--- src/rtl/traffic_ctrl_p.sv ---
// Parametrised two-direction traffic-light controller with all-red clearance,
// pedestrian walk insertion and optional night flashing (TRAFFIC_NIGHT_EN).
module traffic_ctrl_p #(
    parameter int CNT_W    = 6,
    parameter int T_GREEN1 = 30,
    parameter int T_GREEN2 = 40,
    parameter int T_YELLOW = 3,
    parameter int T_ALLRED = 1,
    parameter int T_WALK   = 8,
    parameter int PED_CUT  = 5,
    parameter int SHOW_TH  = 10
) (
    input  logic             clk,
    input  logic             rst,
    input  logic             tick,
    input  logic             ped_req,
    input  logic             night,
    output logic             r1,
    output logic             y1,
    output logic             g1,
    output logic             r2,
    output logic             y2,
    output logic             g2,
    output logic             ped_walk,
    output logic             led_en,
    output logic [CNT_W-1:0] led_data
);

    typedef enum logic [2:0] {
        S_G1, S_Y1, S_AR1, S_G2, S_Y2, S_AR2, S_FLASH
    } state_t;

    state_t           state, state_n;
    logic [CNT_W-1:0] cnt, cnt_n;
    logic             ped_pend, pend_n;
    logic             walk_act, walk_n;
    logic             flash, flash_n;

    state_t           succ, target;
    logic             enter;
    logic             night_go;

    function automatic logic [CNT_W-1:0] load_of(input state_t s);
        load_of = '0;
        case (s)
            S_G1:         load_of = CNT_W'(T_GREEN1 - 1);
            S_G2:         load_of = CNT_W'(T_GREEN2 - 1);
            S_Y1, S_Y2:   load_of = CNT_W'(T_YELLOW - 1);
            S_AR1, S_AR2: load_of = CNT_W'(T_ALLRED - 1);
            default:      load_of = '0;
        endcase
    endfunction

`ifdef TRAFFIC_NIGHT_EN
    assign night_go = tick & night;
`else
    logic night_unused;
    assign night_unused = night;
    assign night_go     = 1'b0;
`endif

    always_ff @(posedge clk) begin
        if (rst) begin
            state    <= S_AR2;
            cnt      <= CNT_W'(T_ALLRED - 1);
            ped_pend <= 1'b0;
            walk_act <= 1'b0;
            flash    <= 1'b0;
        end else begin
            state    <= state_n;
            cnt      <= cnt_n;
            ped_pend <= pend_n;
            walk_act <= walk_n;
            flash    <= flash_n;
        end
    end

    always_comb begin
        state_n = state;
        cnt_n   = cnt;
        pend_n  = ped_pend | ped_req;
        walk_n  = walk_act;
        flash_n = flash;
        enter   = 1'b0;

        case (state)
            S_G1:    succ = S_Y1;
            S_Y1:    succ = S_AR1;
            S_AR1:   succ = S_G2;
            S_G2:    succ = S_Y2;
            S_Y2:    succ = S_AR2;
            S_AR2:   succ = S_G1;
            default: succ = S_AR2;
        endcase
        target = succ;

        if (tick) begin
            if (night_go) begin
                walk_n = 1'b0;
                if (state == S_FLASH) begin
                    flash_n = ~flash;
                end else begin
                    state_n = S_FLASH;
                    cnt_n   = '0;
                    flash_n = 1'b0;
                end
            end else if (state == S_FLASH) begin
                enter  = 1'b1;
                target = S_AR2;
            end else if (cnt == '0) begin
                enter = 1'b1;
            end else if ((state == S_G1 || state == S_G2) && ped_pend &&
                         (int'(cnt) > PED_CUT)) begin
                cnt_n = CNT_W'(PED_CUT);
            end else begin
                cnt_n = cnt - 1'b1;
            end
        end

        // A pending request turns the next all-red into a walk; a request in
        // this same cycle stays pending for the following all-red.
        if (enter) begin
            state_n = target;
            cnt_n   = load_of(target);
            walk_n  = 1'b0;
            flash_n = 1'b0;
            if ((target == S_AR1 || target == S_AR2) && ped_pend) begin
                cnt_n  = CNT_W'(T_WALK - 1);
                walk_n = 1'b1;
                pend_n = ped_req;
            end
        end
    end

    always_comb begin
        r1       = 1'b0;
        y1       = 1'b0;
        g1       = 1'b0;
        r2       = 1'b0;
        y2       = 1'b0;
        g2       = 1'b0;
        ped_walk = walk_act;
        led_en   = 1'b0;
        led_data = cnt;
        case (state)
            S_G1: begin
                g1     = 1'b1;
                r2     = 1'b1;
                led_en = (int'(cnt) < SHOW_TH);
            end
            S_Y1: begin
                y1 = 1'b1;
                r2 = 1'b1;
            end
            S_G2: begin
                r1     = 1'b1;
                g2     = 1'b1;
                led_en = (int'(cnt) < SHOW_TH);
            end
            S_Y2: begin
                r1 = 1'b1;
                y2 = 1'b1;
            end
            S_AR1, S_AR2: begin
                r1 = 1'b1;
                r2 = 1'b1;
            end
            default: begin
                y1       = flash;
                y2       = flash;
                ped_walk = 1'b0;
            end
        endcase
    end

endmodule

--- config.mk ---
export PLATFORM = ihp-sg13g2
export DESIGN_NAME = traffic_ctrl_p
export DESIGN_NICKNAME = d
export VERILOG_FILES = /design/src/rtl/traffic_ctrl_p.sv
export SDC_FILE = /design/constraint.sdc
export NUM_CORES = 1
export LEC_CHECK = 0
export ABC_AREA = 1
export BUFFER_PORTS_ARGS = -buffer_cell sg13g2_buf_2
export CAP_MARGIN = 20
export CELL_PAD_IN_SITES_DETAIL_PLACEMENT = 0
export CELL_PAD_IN_SITES_GLOBAL_PLACEMENT = 1
export CORE_UTILIZATION = 32
export DETAILED_ROUTE_END_ITERATION = 7
export HOLD_SLACK_MARGIN = 0.02
export PLACE_DENSITY = 0.67
export SLEW_MARGIN = 20
export SYNTH_ARGS = -nofsm -noshare
export SYNTH_HDL_FRONTEND = slang
export SYNTH_SLANG_ARGS = --single-unit
--- constraint.sdc ---
create_clock -name clk -period 1.01 [get_ports clk]
set_input_delay 0.101 -clock clk [delete_from_list [all_inputs] [get_ports clk]]
set_output_delay 0.101 -clock clk [all_outputs]
set_load 0.02 [all_outputs]
--- ihp-sg13g2_excerpts/config.mk ---
# Excerpt of ihp-sg13g2/config.mk
# The design's config.mk overrides what is set with ?=.
export DONT_USE_CELLS += \
sg13g2_lgcp_1 \
sg13g2_sighold \
sg13g2_slgcp_1 \
sg13g2_dfrbp_2
export MIN_ROUTING_LAYER    ?= Metal2
export MAX_ROUTING_LAYER    ?= Metal5
--- ihp-sg13g2_excerpts/tech.lef ---
# Excerpt of ihp-sg13g2/lef/sg13g2_tech.lef
LAYER Metal2
  TYPE ROUTING ;
  DIRECTION VERTICAL ;
  PITCH 0.48 ;
  WIDTH 0.20 ;
END Metal2
LAYER Metal3
  TYPE ROUTING ;
  DIRECTION HORIZONTAL ;
  PITCH 0.42 ;
  WIDTH 0.20 ;
END Metal3
LAYER Metal4
  TYPE ROUTING ;
  DIRECTION VERTICAL ;
  PITCH 0.48 ;
  WIDTH 0.20 ;
END Metal4
LAYER Metal5
  TYPE ROUTING ;
  DIRECTION HORIZONTAL ;
  PITCH 0.42 ;
  WIDTH 0.20 ;
END Metal5
# Excerpt of ihp-sg13g2/lef/sg13g2_stdcell.lef
SITE CoreSite
  CLASS CORE ;
  SIZE 0.48 BY 3.78 ;
END CoreSite
--- ihp-sg13g2_excerpts/setRC.tcl ---
# Excerpt of ihp-sg13g2/setRC.tcl
# kohm/um and pF/um, for estimates until the routed wires are extracted.
set_layer_rc -layer Metal2 -resistance 2.53519E-03 -capacitance 1.69121E-04
set_layer_rc -layer Metal3 -resistance 1.54329E-03 -capacitance 1.82832E-04
set_layer_rc -layer Metal4 -resistance 6.31424E-04 -capacitance 1.66454E-04
set_layer_rc -layer Metal5 -resistance 6.84051E-04 -capacitance 8.57431E-05
set_wire_rc -signal -resistance 2.07259E-03 -capacitance 1.73072E-04
set_wire_rc -clock -resistance 2.48603E-03 -capacitance 1.44812E-04
--- ihp-sg13g2_excerpts/cells.lib ---
/* Parts of the Liberty data used for synthesis and timing (excerpt, values as in the source).
   Cells: for some kinds of gate, the type with the most total area after synthesis of run 1. It
   also covers part of the worst setup path after synthesis of run 1. Delay tables are given for
   some arcs of that path. Further tables are examples, with their first few index points only.
   Everything else is left out. */
/* ihp-sg13g2/lib/sg13g2_stdcell_typ_1p20V_25C.lib */
library (sg13g2_stdcell_typ_1p20V_25C) {
  delay_model : table_lookup;
  capacitive_load_unit (1,pf);
  leakage_power_unit : "1pW";
  time_unit : "1ns";
  voltage_unit : "1V";
  input_threshold_pct_fall : 50;
  input_threshold_pct_rise : 50;
  nom_temperature : 25;
  nom_voltage : 1.2;
  output_threshold_pct_fall : 50;
  output_threshold_pct_rise : 50;
  slew_lower_threshold_pct_fall : 20;
  slew_lower_threshold_pct_rise : 20;
  slew_upper_threshold_pct_fall : 80;
  slew_upper_threshold_pct_rise : 80;
  operating_conditions (sg13g2_stdcell_typ_1p20V_25C) {
    process : 1;
    temperature : 25;
    voltage : 1.2;
  }
  power_lut_template (POWER_7x7ds1) {
    variable_1 : input_transition_time;
    variable_2 : total_output_net_capacitance;
  }
  lu_table_template (TIMING_DELAY_7x7ds1) {
    variable_1 : input_net_transition;
    variable_2 : total_output_net_capacitance;
  }
  power_lut_template (passive_POWER_7x1ds1) {
    variable_1 : input_transition_time;
  }
  cell (sg13g2_a21oi_1) {
    area : 9.072;
    cell_leakage_power : 114.477;
    pin (Y) {
      direction : "output";
      function : "!((A1*A2)+B1)";
      max_capacitance : 0.3;
    }
    pin (A1) {
      direction : "input";
      capacitance : 0.00301392;
      rise_capacitance : 0.00298592;
      fall_capacitance : 0.00304192;
    }
    pin (A2) {
      direction : "input";
      capacitance : 0.00304949;
      rise_capacitance : 0.00309582;
      fall_capacitance : 0.00300316;
    }
    pin (B1) {
      direction : "input";
      capacitance : 0.00287829;
      rise_capacitance : 0.0029488;
      fall_capacitance : 0.00280779;
    }
  }
  cell (sg13g2_a21oi_2) {
    area : 14.5152;
    pin (Y) {
      direction : "output";
      function : "!((A1*A2)+B1)";
      max_capacitance : 0.6;
      timing () {
        related_pin : "A1";
        timing_sense : negative_unate;
        timing_type : combinational;
        cell_rise (TIMING_DELAY_7x7ds1) {
          index_1 ("0.0186, 0.0966, 0.174, 0.3294, 0.6408, 1.263, 2.5074");
          index_2 ("0.001, 0.0468, 0.078, 0.1296, 0.216, 0.36, 0.6");
          values ( \
            "0.0426892, 0.17852, 0.269002, 0.418546, 0.668609, 1.08553, 1.78121", \
            "0.0672979, 0.210893, 0.301835, 0.45173, 0.702437, 1.11971, 1.81559", \
            "0.0802396, 0.238021, 0.330107, 0.480263, 0.7311, 1.14825, 1.84389", \
            "0.0951889, 0.285704, 0.384, 0.537452, 0.789222, 1.20678, 1.90207", \
            "0.110399, 0.361723, 0.476112, 0.64425, 0.905577, 1.32634, 2.02224", \
            "0.124845, 0.46811, 0.612654, 0.813549, 1.10723, 1.55231, 2.25791", \
            "0.1438, 0.608124, 0.804323, 1.06648, 1.4228, 1.93615, 2.69882" \
          );
        }
      }
    }
    pin (A1) {
      direction : "input";
      capacitance : 0.00581304;
      rise_capacitance : 0.00575811;
      fall_capacitance : 0.00586796;
    }
    pin (A2) {
      direction : "input";
      capacitance : 0.00608028;
      rise_capacitance : 0.00617136;
      fall_capacitance : 0.0059892;
    }
    pin (B1) {
      direction : "input";
      capacitance : 0.00564011;
      rise_capacitance : 0.00578165;
      fall_capacitance : 0.00549856;
    }
  }
  cell (sg13g2_dfrbpq_1) {
    area : 48.9888;
    cell_leakage_power : 510.516;
    pin (Q) {
      direction : "output";
      function : "IQ";
      max_capacitance : 0.3;
    }
    pin (CLK) {
      direction : "input";
      capacitance : 0.00276968;
      rise_capacitance : 0.00296935;
      fall_capacitance : 0.00253673;
      internal_power () {
        rise_power (passive_POWER_7x1ds1) {
          index_1 ("0.0186, 0.0966, 0.174");
          values ( \
            "0.0110468, 0.0106605, 0.0106869" \
          );
        }
      }
    }
    pin (D) {
      direction : "input";
      capacitance : 0.00141962;
      rise_capacitance : 0.00140953;
      fall_capacitance : 0.00142972;
    }
    pin (RESET_B) {
      direction : "input";
      capacitance : 0.00508666;
      rise_capacitance : 0.00509659;
      fall_capacitance : 0.00507838;
    }
    ff (IQ,IQN) {
      clear : "RESET_B'";
      clocked_on : "CLK";
      next_state : "D";
    }
  }
  cell (sg13g2_nand2_1) {
    area : 7.2576;
    cell_leakage_power : 81.2456;
    pin (Y) {
      direction : "output";
      function : "!(A*B)";
      max_capacitance : 0.3;
      internal_power () {
        related_pin : "B";
        rise_power (POWER_7x7ds1) {
          index_1 ("0.0186, 0.0966");
          index_2 ("0.001, 0.0234, 0.039");
          values ( \
            "0.00191815, 0.00206323, 0.00203896", \
            "0.00176814, 0.00192937, 0.00193448" \
          );
        }
      }
    }
    pin (A) {
      direction : "input";
      capacitance : 0.00288593;
      rise_capacitance : 0.00292764;
      fall_capacitance : 0.00284422;
    }
    pin (B) {
      direction : "input";
      capacitance : 0.00297812;
      rise_capacitance : 0.00309603;
      fall_capacitance : 0.0028602;
    }
  }
  cell (sg13g2_nand2_2) {
    area : 10.8864;
    pin (Y) {
      direction : "output";
      function : "!(A*B)";
      max_capacitance : 0.6;
      timing () {
        related_pin : "A";
        timing_sense : negative_unate;
        timing_type : combinational;
        cell_fall (TIMING_DELAY_7x7ds1) {
          index_1 ("0.0186, 0.0966, 0.174, 0.3294, 0.6408, 1.263, 2.5074");
          index_2 ("0.001, 0.0468, 0.078, 0.1296, 0.216, 0.36, 0.6");
          values ( \
            "0.027759, 0.128487, 0.194985, 0.3049, 0.488909, 0.795165, 1.30555", \
            "0.0486642, 0.169885, 0.237191, 0.347275, 0.531201, 0.837848, 1.34838", \
            "0.0604594, 0.205843, 0.277278, 0.388975, 0.572965, 0.879277, 1.39052", \
            "0.0763355, 0.262417, 0.345925, 0.467489, 0.655471, 0.962134, 1.4726", \
            "0.099341, 0.346731, 0.452737, 0.598365, 0.809961, 1.12933, 1.64114", \
            "0.131764, 0.467953, 0.607116, 0.796369, 1.05556, 1.42464, 1.97195", \
            "0.178595, 0.631576, 0.82412, 1.07624, 1.41814, 1.88283, 2.53313" \
          );
        }
      }
    }
    pin (A) {
      direction : "input";
      capacitance : 0.00559162;
      rise_capacitance : 0.00568422;
      fall_capacitance : 0.00549903;
    }
    pin (B) {
      direction : "input";
      capacitance : 0.00571313;
      rise_capacitance : 0.00595231;
      fall_capacitance : 0.00547395;
    }
  }
  cell (sg13g2_nor2_1) {
    area : 7.2576;
    cell_leakage_power : 82.9235;
    pin (Y) {
      direction : "output";
      function : "!(A+B)";
      max_capacitance : 0.3;
    }
    pin (A) {
      direction : "input";
      capacitance : 0.00304068;
      rise_capacitance : 0.00301218;
      fall_capacitance : 0.00306918;
    }
    pin (B) {
      direction : "input";
      capacitance : 0.00291906;
      rise_capacitance : 0.00299277;
      fall_capacitance : 0.00284534;
    }
  }
  cell (sg13g2_nor3_2) {
    area : 16.3296;
    pin (Y) {
      direction : "output";
      function : "!(A+B+C)";
      max_capacitance : 0.6;
      timing () {
        related_pin : "A";
        timing_sense : negative_unate;
        timing_type : combinational;
        cell_rise (TIMING_DELAY_7x7ds1) {
          index_1 ("0.0186, 0.0966, 0.174, 0.3294, 0.6408, 1.263, 2.5074");
          index_2 ("0.001, 0.0468, 0.078, 0.1296, 0.216, 0.36, 0.6");
          values ( \
            "0.0698204, 0.274513, 0.411829, 0.638429, 1.01783, 1.65016, 2.70379", \
            "0.0948904, 0.301871, 0.439684, 0.66699, 1.04692, 1.67923, 2.73304", \
            "0.109775, 0.323608, 0.461461, 0.688967, 1.06903, 1.70201, 2.75691", \
            "0.128533, 0.362803, 0.502901, 0.731004, 1.11134, 1.74478, 2.79978", \
            "0.149125, 0.428172, 0.57874, 0.814054, 1.19694, 1.83053, 2.88534", \
            "0.168562, 0.527175, 0.698296, 0.957682, 1.35908, 2.00138, 3.05584", \
            "0.199321, 0.666973, 0.881741, 1.18385, 1.63132, 2.31513, 3.39595" \
          );
        }
      }
    }
    pin (A) {
      direction : "input";
      capacitance : 0.00575969;
      rise_capacitance : 0.00569391;
      fall_capacitance : 0.00582547;
    }
    pin (B) {
      direction : "input";
      capacitance : 0.0057518;
      rise_capacitance : 0.00575015;
      fall_capacitance : 0.00575344;
    }
    pin (C) {
      direction : "input";
      capacitance : 0.00557185;
      rise_capacitance : 0.00574315;
      fall_capacitance : 0.00540054;
    }
  }
  cell (sg13g2_o21ai_1) {
    area : 9.072;
    cell_leakage_power : 126.64;
    pin (Y) {
      direction : "output";
      function : "!((A1+A2)*B1)";
      max_capacitance : 0.3;
    }
    pin (A1) {
      direction : "input";
      capacitance : 0.00337155;
      rise_capacitance : 0.00346418;
      fall_capacitance : 0.00327892;
    }
    pin (A2) {
      direction : "input";
      capacitance : 0.0033406;
      rise_capacitance : 0.00352754;
      fall_capacitance : 0.00315366;
    }
    pin (B1) {
      direction : "input";
      capacitance : 0.00320963;
      rise_capacitance : 0.00329962;
      fall_capacitance : 0.00311964;
    }
  }
}
-- The excerpt's cells in the synthesized netlist of run 1
- cells by type (library cell ; number ; total area (sq um)):
    dfrbpq_1 ; 11 ; 538.9
    nand2_1 ; 22 ; 159.7
    a21oi_1 ; 12 ; 108.9
    nor2_1 ; 12 ; 87.1
    o21ai_1 ; 9 ; 81.6
    nand2_2 ; 6 ; 65.3
    nor3_2 ; 1 ; 16.3
    a21oi_2 ; 1 ; 14.5
    other types (15) ; 34 ; 283.0
    all cells ; 108 ; 1355.3

-- Slew, load and delay along the worst setup path after synthesis of run 1
OpenSTA, ideal clock, no wires.
- path type: register -> register
- launch clock arrival: 0.0000 ns
- arcs (library cell ; timing arc ; edges ; input slew (ns) ; output load (pF) ; cell delay (ns) ; arrival at the output (ns)):
    dfrbpq_1 ; CLK to Q ; rise to fall ; 0.0000 ; 0.0437 ; 0.2451 ; 0.2451
    nor3_2 ; A to Y ; fall to rise ; 0.1390 ; 0.0141 ; 0.1635 ; 0.4086
    nand2_2 ; A to Y ; rise to fall ; 0.1366 ; 0.0083 ; 0.0761 ; 0.4847
    nand2_2 ; A to Y ; fall to rise ; 0.0568 ; 0.0086 ; 0.0425 ; 0.5272
    nand2_2 ; A to Y ; rise to fall ; 0.0364 ; 0.0402 ; 0.1228 ; 0.6500
    inv_4 ; A to Y ; fall to rise ; 0.1288 ; 0.0188 ; 0.0544 ; 0.7045
    nand2_2 ; B to Y ; rise to fall ; 0.0447 ; 0.0029 ; 0.0457 ; 0.7502
    nand2_1 ; B to Y ; fall to rise ; 0.0243 ; 0.0057 ; 0.0420 ; 0.7922
    nand2_2 ; A to Y ; rise to fall ; 0.0415 ; 0.0059 ; 0.0452 ; 0.8374
    a21oi_2 ; A1 to Y ; fall to rise ; 0.0343 ; 0.0014 ; 0.0489 ; 0.8863
- data arrival time: 0.8863 ns
- data required time: 0.8857 ns
- slack: -0.0006 ns

==> metrics.txt, run 1 <==
# TYPE chip_impl_metric gauge
chip_impl_metric{name="final-instance-count-excl-fill",unit=""} 174
chip_impl_metric{name="slew_viol_final",unit=""} 0
chip_impl_metric{name="grt_first_pass_wirelength",unit="µm"} 4870
chip_impl_metric{name="cts.sink_count",unit=""} 11
chip_impl_metric{name="cts-buffers-inserted",unit=""} 3
chip_impl_metric{name="wirelength",unit="µm"} 3090
chip_impl_metric{name="cp_num_buf_inv",unit=""} 3
chip_impl_metric{name="syn_inst",unit=""} 108
chip_impl_metric{name="critPathMaxFanout",unit=""} 6
chip_impl_metric{name="finalInstanceArea",unit="mm²"} 0.00196
chip_impl_metric{name="maxcap_viol_count",unit=""} 0
chip_impl_info{name="rsz_0062_raised_after_global_routing",value="true"} 1
chip_impl_info{name="tritoncts_clock_tree",value="done"} 1
chip_impl_metric{name="dp_cells",unit=""} 159
chip_impl_metric{name="ioPinCount",unit=""} 19
chip_impl_metric{name="timing.slew.headroom",unit="%"} 93.2
chip_impl_metric{name="cell_internal_pwr",unit="mW"} 1.17
chip_impl_metric{name="cp_slowest_stage_delay",unit="ns"} 0.23
chip_impl_info{name="outcome",value="completed"} 1
chip_impl_metric{name="final.fill_count",unit=""} 269
chip_impl_metric{name="cts_htree_levels",unit=""} 1
chip_impl_metric{name="final_period_minus_worst_setup_slack",unit="ns"} 1.01
chip_impl_metric{name="chipHeight",unit="µm"} 100
chip_impl_metric{name="grt_max_degree",unit=""} 9
chip_impl_metric{name="p_seq_share",unit="%"} 42.7
chip_impl_info{name="critPathSlowestCell",value="dfrbpq_2"} 1
chip_impl_metric{name="syn-cell-area",unit="mm²"} 0.00136
chip_impl_metric{name="taps",unit=""} 0
chip_impl_info{name="clock_tree.root_cell",value="buf_2"} 1
chip_impl_metric{name="route.detailed.drc",unit=""} 0
chip_impl_metric{name="gp_congestion",unit=""} 0.474
chip_impl_metric{name="fanout_violations",unit=""} 0
chip_impl_metric{name="core_area",unit="mm²"} 0.00392
chip_impl_metric{name="post_cts_hold_buffer_count",unit=""} 0
chip_impl_metric{name="nets",unit=""} 180
chip_impl_metric{name="drt-wirelength-per-cell",unit="µm"} 17.8
chip_impl_metric{name="hpwl_detailed",unit="µm"} 2290
chip_impl_info{name="hold_path.class",value="input port to flop"} 1
chip_impl_metric{name="hold_ws",unit="ns"} 0.0674
chip_impl_metric{name="ir_drop",unit="µV"} 5570
chip_impl_info{name="timing.critical_path.to_type",value="flop"} 1
chip_impl_metric{name="starting_density",unit="%"} 34.6
chip_impl_metric{name="report.power.total",unit="mW"} 1.80
chip_impl_info{name="cpLargestDelayFamily",value="simple AND/OR/NAND/NOR gates"} 1
chip_impl_metric{name="antenna_found_initial",unit=""} 0
chip_impl_metric{name="detailedRoute.firstPassIterationCount",unit=""} 4
chip_impl_metric{name="power_switching_share",unit="%"} 35.4
chip_impl_metric{name="num_rows",unit=""} 16
chip_impl_metric{name="synth.distinct_cells",unit=""} 23
chip_impl_metric{name="clk_transition_reported_paths",unit="ns"} 0.07
chip_impl_metric{name="global_route.usage.total",unit="%"} 4.50
chip_impl_metric{name="multi_input_area",unit="µm²"} 764
chip_impl_metric{name="post_route_cells_drive_above_1_share",unit="%"} 30.5
chip_impl_metric{name="initialDrtViolationCount",unit=""} 30
chip_impl_metric{name="wl_metal3",unit="µm"} 1410
chip_impl_metric{name="clock_latency",unit="ns"} 0.17
chip_impl_metric{name="fp.dieW",unit="µm"} 100
chip_impl_metric{name="post_drt_via_cell_ratio",unit=""} 4.91
chip_impl_metric{name="via_count_of_the_first_global_routing_pass",unit=""} 876
chip_impl_metric{name="vias",unit=""} 854
chip_impl_metric{name="metal2_length",unit="µm"} 1640
chip_impl_metric{name="design.die.area",unit="mm²"} 0.0100
chip_impl_metric{name="route.antenna.remaining_nets",unit=""} 0
chip_impl_info{name="worstSetupPathType",value="flop to flop"} 1
chip_impl_metric{name="critical_path_required",unit="ns"} 1.06
chip_impl_metric{name="metal4_wirelength",unit="µm"} 39
chip_impl_metric{name="register_area",unit="µm²"} 544
chip_impl_info{name="crit_path_start_kind",value="flop"} 1
chip_impl_metric{name="total_power_divided_by_cell_area",unit="mW/mm²"} 920
chip_impl_metric{name="worst_pin_slew",unit="ns"} 0.170
chip_impl_metric{name="flip_flop_and_latch_count_after_synthesis",unit=""} 11
chip_impl_metric{name="antennaDiodeCount",unit=""} 0
chip_impl_metric{name="clk_path_buf_depth",unit=""} 2
chip_impl_metric{name="power.combinational.fraction",unit="%"} 48.3
chip_impl_info{name="timing.critical_path.cells",value="buf_8 > nand2_2 > inv_2 > nand2_2 > nand2_2 > nand2_2 > nand2_2 > buf_1 > o21ai_1 > a21oi_1"} 1
chip_impl_metric{name="final.setup_skew",unit="ns"} 0.00219
chip_impl_info{name="most_frequent_cp_cell",value="nand2_2"} 1
chip_impl_metric{name="grt_remaining_overflow",unit=""} 0
chip_impl_metric{name="fmax",unit="MHz"} 990
chip_impl_metric{name="clockPowerShare",unit="%"} 9.0
chip_impl_metric{name="critical_path_arrival",unit="ns"} 1.06
chip_impl_metric{name="area_growth",unit="%"} 44.7
chip_impl_metric{name="power_switching",unit="mW"} 0.640
chip_impl_metric{name="post-route-period-util",unit="%"} 100
chip_impl_metric{name="yosysWarningCount",unit=""} 1
chip_impl_metric{name="setup_viol",unit=""} 0
chip_impl_metric{name="place.port_buffers",unit=""} 17
chip_impl_metric{name="detailed_place.area",unit="mm²"} 0.00176
chip_impl_metric{name="avgSynthCellArea",unit="µm²"} 12.5
chip_impl_metric{name="static-leakage-power",unit="nW"} 126
chip_impl_metric{name="timing.final.hold_violations",unit=""} 0
chip_impl_metric{name="seq_area_frac_synth",unit="%"} 39.8
[cells in the mapped netlist]
cell type,number,share of area (%)
nor3_2,1,1.2
xnor2_1,1,1.1
o21ai_1,9,6.0
a22oi_1,1,0.80
a21oi_2,1,1.1
dfrbpq_1,11,40
and3_1,1,0.94
inv_1,11,4.4
nand2b_1,3,2.0
a21oi_1,12,8.0
inv_4,1,0.80
nor2b_2,1,0.94
xor2_1,1,1.1
nand2_1,22,12
nor3_1,1,0.67
nand2_2,6,4.8
inv_2,2,1.1
nor2b_1,3,2.0
buf_1,1,0.54
tiehi,1,0.54
and2_1,1,0.67
nand3_1,5,3.3
nor2_1,12,6.4
[layout by cell type, fill, tap and decap left out, types with 4 or more instances in the layout]
cell	n
tiehi	11
nor2_1	9
o21ai_1	9
buf_1	32
nand3_1	5
nand2_2	12
dfrbpq_1	8
buf_2	22
nand2_1	16
inv_1	10
a21oi_1	12
inv_2	4
[what timing repair did]
action | 4_1_cts | 5_1_grt
setup buffers | 3 | 8
pin swaps | 0 | 6
gates resized for setup | 8 | 13
setup endpoints to repair | 8 | 14
[power by group through the flow]
stage | combinational [mW] | sequential (mW) | clock [mW]
floorplan | 0.427 | 0.819 | 0
global placement | 0.775 | 0.770 | 0
detailed placement | 0.773 | 0.773 | 0
CTS | 0.798 | 0.763 | 0.169
global route | 0.972 | 0.780 | 0.188
finish | 0.871 | 0.771 | 0.162
[stage by stage]
| stage | setup slack [ns] | setup TNS (ns) | util (%) |
|---|---|---|---|
| floorplan | 0.0103 | 0 | - |
| global placement | 0.00447 | 0 | 44.9 |
| detailed placement | -0.0123 | -0.0201 | 44.9 |
| CTS | -0.0165 | -0.0281 | 47.0 |
| global route | -0.105 | -0.739 | 50.0 |
| finish | 0.000279 | 0 | 50.0 |
[area by class of cell]
class	count	area share, %
clock buffers	3	1.39
clock inverters	1	0.278
inverters	14	4.53
multi-input cells	81	38.9
flip-flops and latches	11	27.8
tie cells	11	4.07
repair buffers	53	23.0
[logic make-up after synthesis]
logic type,count (synthesis),synth area share [%]
flops,11,39.8
other cells,1,0.535
simple gates,56,34.8
xor+xnor,2,2.14
compound gates,23,15.9
buf+inv,15,6.83
[state kept, by name, summed over array words and instances (netlist names)]
| register | flops |
|---|---|
| walk_act | 1 |
| state | 3 |
| ped_pend | 1 |
| led_data | 6 |
[per-layer routing]
layer | track usage, % | vias to the layer above | part of all wire, %
Metal1 | - | 473 | -
Metal2 | 11.3 | 375 | 53
Metal3 | 7.20 | 6 | 46
Metal4 | 0 | 0 | 1.3
Metal5 | 0 | - | 0
[path summary, 6_finish.rpt]
path | from | endpoint | slack, ns | cells after the start
worst max-delay path | state[1] | led_data[0] | 0.0003 | 10
worst min-delay path | rst | state[1] | 0.07 | 2
worst max register to register | state[1] | led_data[0] | 0.0003 | 10
worst min register to register | walk_act | walk_act | 0.31 | 2
Note: power is estimated with default switching activity, not from simulation.
==> run 2, diff against run 1 <==
--- a/config.mk
+++ b/config.mk
@@ -13,7 +13,7 @@
 export CORE_UTILIZATION = 32
 export DETAILED_ROUTE_END_ITERATION = 7
 export HOLD_SLACK_MARGIN = 0.02
-export PLACE_DENSITY = 0.67
+export PLACE_DENSITY = 0.65
 export SLEW_MARGIN = 20
 export SYNTH_ARGS = -nofsm -noshare
 export SYNTH_HDL_FRONTEND = slang
==> constraint.sdc (replaced) <==
create_clock -name clk -period 1 [get_ports clk]
set_input_delay 0.1 -clock clk [delete_from_list [all_inputs] [get_ports clk]]
set_output_delay 0.1 -clock clk [all_outputs]
set_load 0.02 [all_outputs]
==> run 2 against run 1 <==
Effect of this change:
- the run now ends with negative setup slack unresolved
- critical path depth stayed put
- via count down 3.5%
- combinational power decreased by 2%
- largest cell class unchanged
- setup slack worse by 0.020 ns
- clock skew increased by 0.0052 ns
- largest power group unchanged
- flip-flop and latch count stayed put
- register-to-register slack worse by 0.02 ns
==> metrics.txt, run 2 (same netlist as run 1, synthesis figures left out) <==
# TYPE chip_impl_metric gauge
chip_impl_metric{name="starting_density",unit="%"} 34.6
chip_impl_metric{name="grt_remaining_overflow",unit=""} 0
chip_impl_metric{name="total_power_divided_by_cell_area",unit="mW/mm²"} 917
chip_impl_metric{name="clk_path_buf_depth",unit=""} 2
chip_impl_metric{name="detailedRoute.firstPassIterationCount",unit=""} 4
chip_impl_metric{name="grt_first_pass_wirelength",unit="µm"} 4710
chip_impl_info{name="outcome",value="finished, violations left"} 1
chip_impl_metric{name="timing.reg2reg.worst_path_depth",unit=""} 10
chip_impl_metric{name="maxcap_viol_count",unit=""} 0
chip_impl_metric{name="clk_transition_reported_paths",unit="ns"} 0.07
chip_impl_metric{name="setup_viol",unit=""} 2
chip_impl_metric{name="clock_latency",unit="ns"} 0.17
chip_impl_info{name="worstSetupPathType",value="flop to flop"} 1
chip_impl_metric{name="gp_congestion",unit=""} 0.474
chip_impl_metric{name="dp_cells",unit=""} 157
chip_impl_metric{name="dpl_worst_slack",unit="ns"} -0.0251
chip_impl_metric{name="antenna_found_initial",unit=""} 0
chip_impl_info{name="timing.critical_path.from",value="state[1]"} 1
chip_impl_metric{name="wirelength",unit="µm"} 2940
chip_impl_metric{name="drt-wirelength-per-cell",unit="µm"} 16.8
chip_impl_metric{name="routing_usage_on_metal3",unit="%"} 7.39
chip_impl_info{name="tritoncts_clock_tree",value="done"} 1
chip_impl_info{name="hold_path.class",value="input port to flop"} 1
chip_impl_metric{name="hold_ws",unit="ns"} 0.0621
chip_impl_info{name="rr_endpoint",value="led_data[0]"} 1
chip_impl_info{name="failed_checks",value="negative setup slack"} 1
chip_impl_metric{name="post_drt_via_cell_ratio",unit=""} 4.71
chip_impl_metric{name="timing.final.ws_setup",unit="ns"} -0.0195
chip_impl_info{name="regToRegStartpoint",value="state[1]"} 1
chip_impl_info{name="crit_path_start_kind",value="flop"} 1
chip_impl_metric{name="timing.final.hold_violations",unit=""} 0
chip_impl_metric{name="fp.dieW",unit="µm"} 100
chip_impl_metric{name="cts-buffers-inserted",unit=""} 3
chip_impl_metric{name="critical_path_arrival",unit="ns"} 1.06
chip_impl_metric{name="taps",unit=""} 0
chip_impl_metric{name="final_period_minus_worst_setup_slack",unit="ns"} 1.02
chip_impl_metric{name="post_cts_hold_buffer_count",unit=""} 0
chip_impl_metric{name="post-route-period-util",unit="%"} 102
chip_impl_metric{name="grt.metal4_usage",unit="%"} 0
chip_impl_metric{name="area_growth",unit="%"} 44.6
chip_impl_metric{name="route.detailed.drc",unit=""} 0
chip_impl_metric{name="nets",unit=""} 181
chip_impl_metric{name="vias",unit=""} 824
chip_impl_metric{name="ir_drop",unit="µV"} 37700
chip_impl_metric{name="timing.slew.headroom",unit="%"} 92.7
chip_impl_metric{name="slew_viol_final",unit=""} 0
chip_impl_metric{name="post_route_cells_drive_above_1_share",unit="%"} 30.9
chip_impl_metric{name="global_route.usage.total",unit="%"} 4.34
chip_impl_metric{name="detailed_place.area",unit="mm²"} 0.00174
chip_impl_info{name="commonest_cells_after_routing_fill_and_taps_aside",value="buf_1 (33), buf_2 (23), nand2_1 (16), nand2_2 (12)"} 1
chip_impl_metric{name="fmax",unit="MHz"} 981
chip_impl_metric{name="grt.metal2_usage",unit="%"} 10.3
chip_impl_metric{name="final.setup_skew",unit="ns"} 0.00741
chip_impl_metric{name="place.port_buffers",unit=""} 17
chip_impl_info{name="timing.critical_path.to_type",value="flop"} 1
chip_impl_metric{name="num_rows",unit=""} 16
chip_impl_metric{name="antennaDiodeCount",unit=""} 0
chip_impl_metric{name="route.antenna.remaining_nets",unit=""} 0
chip_impl_metric{name="chipHeight",unit="µm"} 100
chip_impl_metric{name="grt_max_degree",unit=""} 9
chip_impl_info{name="layout_commonest_cell",value="buf_1"} 1
chip_impl_metric{name="worst_pin_slew",unit="ns"} 0.183
chip_impl_metric{name="critPathMaxFanout",unit=""} 6
chip_impl_info{name="grt_busiest_layer",value="Metal2"} 1
chip_impl_metric{name="static-leakage-power",unit="nW"} 128
chip_impl_metric{name="cts_htree_levels",unit=""} 1
chip_impl_info{name="clock_tree.root_cell",value="buf_2"} 1
chip_impl_metric{name="ioPinCount",unit=""} 19
chip_impl_metric{name="cts.sink_count",unit=""} 11
chip_impl_metric{name="whs_path_depth",unit=""} 2
chip_impl_metric{name="via_count_of_the_first_global_routing_pass",unit=""} 842
chip_impl_metric{name="finalInstanceArea",unit="mm²"} 0.00196
chip_impl_metric{name="critical_path_required",unit="ns"} 1.04
chip_impl_metric{name="hpwl_detailed",unit="µm"} 2280
chip_impl_metric{name="largest_reg_flops",unit=""} 6
chip_impl_metric{name="core_area",unit="mm²"} 0.00392
chip_impl_metric{name="finish.utilization",unit="%"} 50.0
chip_impl_info{name="rsz_0062_raised_after_global_routing",value="true"} 1
chip_impl_metric{name="design.die.area",unit="mm²"} 0.0100
chip_impl_info{name="critical_path.endpoint",value="led_data[0]"} 1
chip_impl_metric{name="final-instance-count-excl-fill",unit=""} 175
chip_impl_metric{name="rrSetupSlack",unit="ns"} -0.02
chip_impl_metric{name="fanout_violations",unit=""} 0
chip_impl_metric{name="initialDrtViolationCount",unit=""} 29
-- run 2: timing repair --
item / 4_1_cts / 5_1_grt
pin swaps: 0 / 4
setup buffers: 6 / 8
endpoints found under the setup margin: 8 / 14
gates resized for setup: 7 / 15
cloned: 0 / 0
-- run 2: layer usage --
metal	vias up	wire length [µm]
Metal1	475	-
Metal2	338	1500
Metal3	11	1400
Metal4	0	40
Metal5	-	0
-- run 2: final cells by class --
type	instances	area, µm²
Multi-Input combinational cell	81	769
Fill cell	249	1960
Timing Repair Buffer	54	445
Sequential cell	11	544
Clock inverter	1	5.44
Clock buffer	3	27.2
Inverter	14	88.9
Tie cell	11	79.8
-- run 2: power by group --
part	switching, mW	internal, mW	total (mW)
sequential	0.0590	0.722	0.781
clock	0.0981	0.0632	0.161
combinational	0.483	0.371	0.854
total	0.640	1.16	1.80
-- run 2: stage by stage --
step / power, mW / setup TNS, ns
2_1_floorplan: 1.26 / 0
3_3_place_gp: 1.53 / -0.0517
3_5_place_dp: 1.53 / -0.0752
4_1_cts: 1.73 / -0.0912
5_1_grt: 1.94 / -0.735
6_report: 1.80 / -0.0348
-- run 2: worst max-delay path, cell delays in order (launching register included) --
cell and delay (ns):
dfrbpq_2 0.23, buf_1 0.08, nand2_2 0.05, inv_2 0.04
nand2_2 0.05, nand2_2 0.04, nand2_2 0.12, nand2_2 0.08
buf_1 0.08, o21ai_1 0.06, a21oi_1 0.06
-- run 2: worst min-delay path by stage --
stage | end | slack, ns | startpoint
4_1_cts | state[1] | 0.06 | rst
5_1_grt | state[1] | 0.04 | rst
2_1_floorplan | led_data[1] | 0.20 | tick
3_5_place_dp | state[1] | 0.25 | rst
3_3_place_gp | state[1] | 0.25 | rst
6_report | state[1] | 0.06 | rst
==> run 3, diff against run 2 <==
--- a/config.mk
+++ b/config.mk
@@ -14,7 +14,6 @@
 export DETAILED_ROUTE_END_ITERATION = 7
 export HOLD_SLACK_MARGIN = 0.02
 export PLACE_DENSITY = 0.65
-export SLEW_MARGIN = 20
 export SYNTH_ARGS = -nofsm -noshare
 export SYNTH_HDL_FRONTEND = slang
 export SYNTH_SLANG_ARGS = --single-unit
==> constraint.sdc (replaced) <==
create_clock -name clk -period 1.25 [get_ports clk]
set_input_delay 0.125 -clock clk [delete_from_list [all_inputs] [get_ports clk]]
set_output_delay 0.125 -clock clk [all_outputs]
set_load 0.02 [all_outputs]
==> run 3 against run 2 <==
Effect of this change:
- the flow now finishes without violations
- design area fell by 16%
- register-to-register slack improved by 0.18 ns
- core utilization fell by 8.2 points
- clock skew increased by 0.0026 ns
- sequential power down 18%
- die area unchanged
- power shrank 28%
- sequential share of layout area grew 5.2 points
- largest power group is now registers
==> metrics.txt, run 3 (same netlist as run 1, synthesis figures left out) <==
# TYPE chip_impl_metric gauge
chip_impl_info{name="crit_path_start_kind",value="flop"} 1
chip_impl_metric{name="design.die.area",unit="mm²"} 0.0100
chip_impl_info{name="clock_tree.root_cell",value="buf_2"} 1
chip_impl_metric{name="cts_htree_levels",unit=""} 1
chip_impl_info{name="outcome",value="completed"} 1
chip_impl_metric{name="antenna_found_initial",unit=""} 0
chip_impl_metric{name="hpwl_detailed",unit="µm"} 2200
chip_impl_metric{name="taps",unit=""} 0
chip_impl_metric{name="setup_viol",unit=""} 0
chip_impl_metric{name="post_route_cells_drive_above_1_share",unit="%"} 23.2
chip_impl_info{name="rsz_0062_raised_after_global_routing",value="false"} 1
chip_impl_metric{name="clk_path_buf_depth",unit=""} 2
chip_impl_info{name="regToRegStartpoint",value="state[0]"} 1
chip_impl_metric{name="p_seq_share",unit="%"} 49.4
chip_impl_metric{name="final-instance-count-excl-fill",unit=""} 142
chip_impl_metric{name="chipHeight",unit="µm"} 100
chip_impl_metric{name="global_route.usage.total",unit="%"} 4.24
chip_impl_metric{name="fmax",unit="MHz"} 916
chip_impl_metric{name="antennaDiodeCount",unit=""} 0
chip_impl_metric{name="route.antenna.remaining_nets",unit=""} 0
chip_impl_metric{name="final.setup_skew",unit="ns"} 0.0100
chip_impl_metric{name="timing.slew.headroom",unit="%"} 93.5
chip_impl_metric{name="slew_viol_final",unit=""} 0
chip_impl_metric{name="power.combinational.fraction",unit="%"} 40.7
chip_impl_info{name="tritoncts_clock_tree",value="done"} 1
chip_impl_metric{name="route.detailed.drc",unit=""} 0
chip_impl_metric{name="post_drt_via_cell_ratio",unit=""} 5.06
chip_impl_metric{name="power_switching_share",unit="%"} 35.4
chip_impl_metric{name="cell_internal_pwr",unit="mW"} 0.833
chip_impl_info{name="worstSetupPathType",value="flop to flop"} 1
chip_impl_metric{name="grt_first_pass_wirelength",unit="µm"} 4550
chip_impl_metric{name="fp.dieW",unit="µm"} 100
chip_impl_metric{name="worst_pin_slew",unit="ns"} 0.164
chip_impl_metric{name="finalInstanceArea",unit="mm²"} 0.00164
chip_impl_metric{name="critPathMaxFanout",unit=""} 5
chip_impl_metric{name="fanout_violations",unit=""} 0
chip_impl_info{name="timing.critical_path.to_type",value="flop"} 1
chip_impl_info{name="start_point_of_the_worst_hold_path",value="rst"} 1
chip_impl_metric{name="timing.final.ws_setup",unit="ns"} 0.159
chip_impl_info{name="commonest_cells_after_routing_fill_and_taps_aside",value="nand2_1 (22), buf_2 (20), inv_1 (12), nor2_1 (12), a21oi_1 (12)"} 1
chip_impl_metric{name="via_count_of_the_first_global_routing_pass",unit=""} 808
chip_impl_metric{name="maxcap_viol_count",unit=""} 0
chip_impl_info{name="hold_path.class",value="input port to flop"} 1
chip_impl_metric{name="grt_max_degree",unit=""} 9
chip_impl_metric{name="wirelength",unit="µm"} 2670
chip_impl_metric{name="vias",unit=""} 719
chip_impl_metric{name="timing.final.hold_violations",unit=""} 0
chip_impl_metric{name="dpl_worst_slack",unit="ns"} 0.184
chip_impl_metric{name="area_growth",unit="%"} 20.9
chip_impl_metric{name="drt-wirelength-per-cell",unit="µm"} 18.8
chip_impl_metric{name="num_rows",unit=""} 16
chip_impl_metric{name="total_power_divided_by_cell_area",unit="mW/mm²"} 787
chip_impl_metric{name="critical_path_arrival",unit="ns"} 1.13
chip_impl_metric{name="initialDrtViolationCount",unit=""} 24
chip_impl_metric{name="clockPowerShare",unit="%"} 9.8
chip_impl_metric{name="post_cts_hold_buffer_count",unit=""} 0
chip_impl_metric{name="clk_transition_reported_paths",unit="ns"} 0.07
chip_impl_info{name="layout_commonest_cell",value="nand2_1"} 1
chip_impl_metric{name="core_area",unit="mm²"} 0.00392
chip_impl_metric{name="starting_density",unit="%"} 34.6
chip_impl_metric{name="static-leakage-power",unit="nW"} 144
chip_impl_metric{name="place.port_buffers",unit=""} 17
chip_impl_info{name="timing.critical_path.from",value="state[0]"} 1
chip_impl_metric{name="hold_ws",unit="ns"} 0.0875
chip_impl_metric{name="critical_path_required",unit="ns"} 1.29
chip_impl_metric{name="largest_reg_flops",unit=""} 6
chip_impl_metric{name="power_switching",unit="mW"} 0.456
chip_impl_metric{name="dp_cells",unit=""} 138
chip_impl_metric{name="detailedRoute.firstPassIterationCount",unit=""} 2
chip_impl_metric{name="nets",unit=""} 148
chip_impl_metric{name="clock_latency",unit="ns"} 0.17
chip_impl_metric{name="fin_setup_tns",unit="ns"} 0
chip_impl_metric{name="ioPinCount",unit=""} 19
chip_impl_metric{name="detailed_place.area",unit="mm²"} 0.00160
chip_impl_metric{name="cts-buffers-inserted",unit=""} 3
chip_impl_metric{name="ir_drop",unit="µV"} 19500
chip_impl_metric{name="post-route-period-util",unit="%"} 87.3
chip_impl_metric{name="grt_remaining_overflow",unit=""} 0
chip_impl_metric{name="gp_congestion",unit=""} 0.474
chip_impl_metric{name="final_period_minus_worst_setup_slack",unit="ns"} 1.09
chip_impl_metric{name="cts.sink_count",unit=""} 11
-- run 3: path summary, 6_finish.rpt --
kind | to | slack [ns] | cells past startpoint
worst max-delay path | led_data[5] | 0.16 | 8
worst min-delay path | state[1] | 0.09 | 2
worst min register to register | walk_act | 0.31 | 2
worst max register to register | led_data[5] | 0.16 | 8
-- run 3: area by class of cell --
cell class              instances  area [µm²]
flip-flops and latches         11         541
inverters                      14        85.3
clock inverters                 1        5.44
multi-input cells              81         717
repair buffers                 21         183
fillers                       275        2280
clock buffers                   3        27.2
tie cells                      11        79.8
-- run 3: worst max-delay path, stage by stage, from the launching register on --
cell	delay (ns)
dfrbpq_1	0.23
inv_1	0.11
nand2_1	0.09
nor2b_1	0.10
nand3_1	0.07
nand2_2	0.08
nor2_1	0.13
nand2b_1	0.08
a21oi_1	0.07
-- run 3: metal layers --
layer   share of wire (%)  global-route usage [%]  vias up  wire length, µm
Metal3                 50                    7.12        4             1330
Metal5                  0                       0        -                0
Metal4               0.79                       0        0               21
Metal1                  -                       -      409                -
Metal2                 49                    10.2      306             1320
-- run 3: power groups by stage --
stage | Sequential [mW] | Clock [mW] | Combinational (mW)
2_1_floorplan | 0.661 | 0 | 0.345
3_3_place_gp | 0.645 | 0 | 0.528
3_5_place_dp | 0.647 | 0 | 0.529
4_1_cts | 0.637 | 0.137 | 0.531
5_1_grt | 0.646 | 0.149 | 0.595
6_report | 0.637 | 0.127 | 0.525
-- run 3: what timing repair did --
| item | CTS | global route |
|---|---|---|
| setup buffers | 0 | 0 |
| endpoints found under the hold margin | 0 | 0 |
| gates resized for setup | 0 | 1 |
| endpoints found under the setup margin | 0 | 3 |
-- run 3: per-stage QoR --
stage | util (%) | total power, mW
2_1_floorplan | - | 1.01
3_3_place_gp | 40.9 | 1.17
3_5_place_dp | 40.9 | 1.18
4_1_cts | 41.8 | 1.30
5_1_grt | 41.8 | 1.39
6_report | 41.8 | 1.29
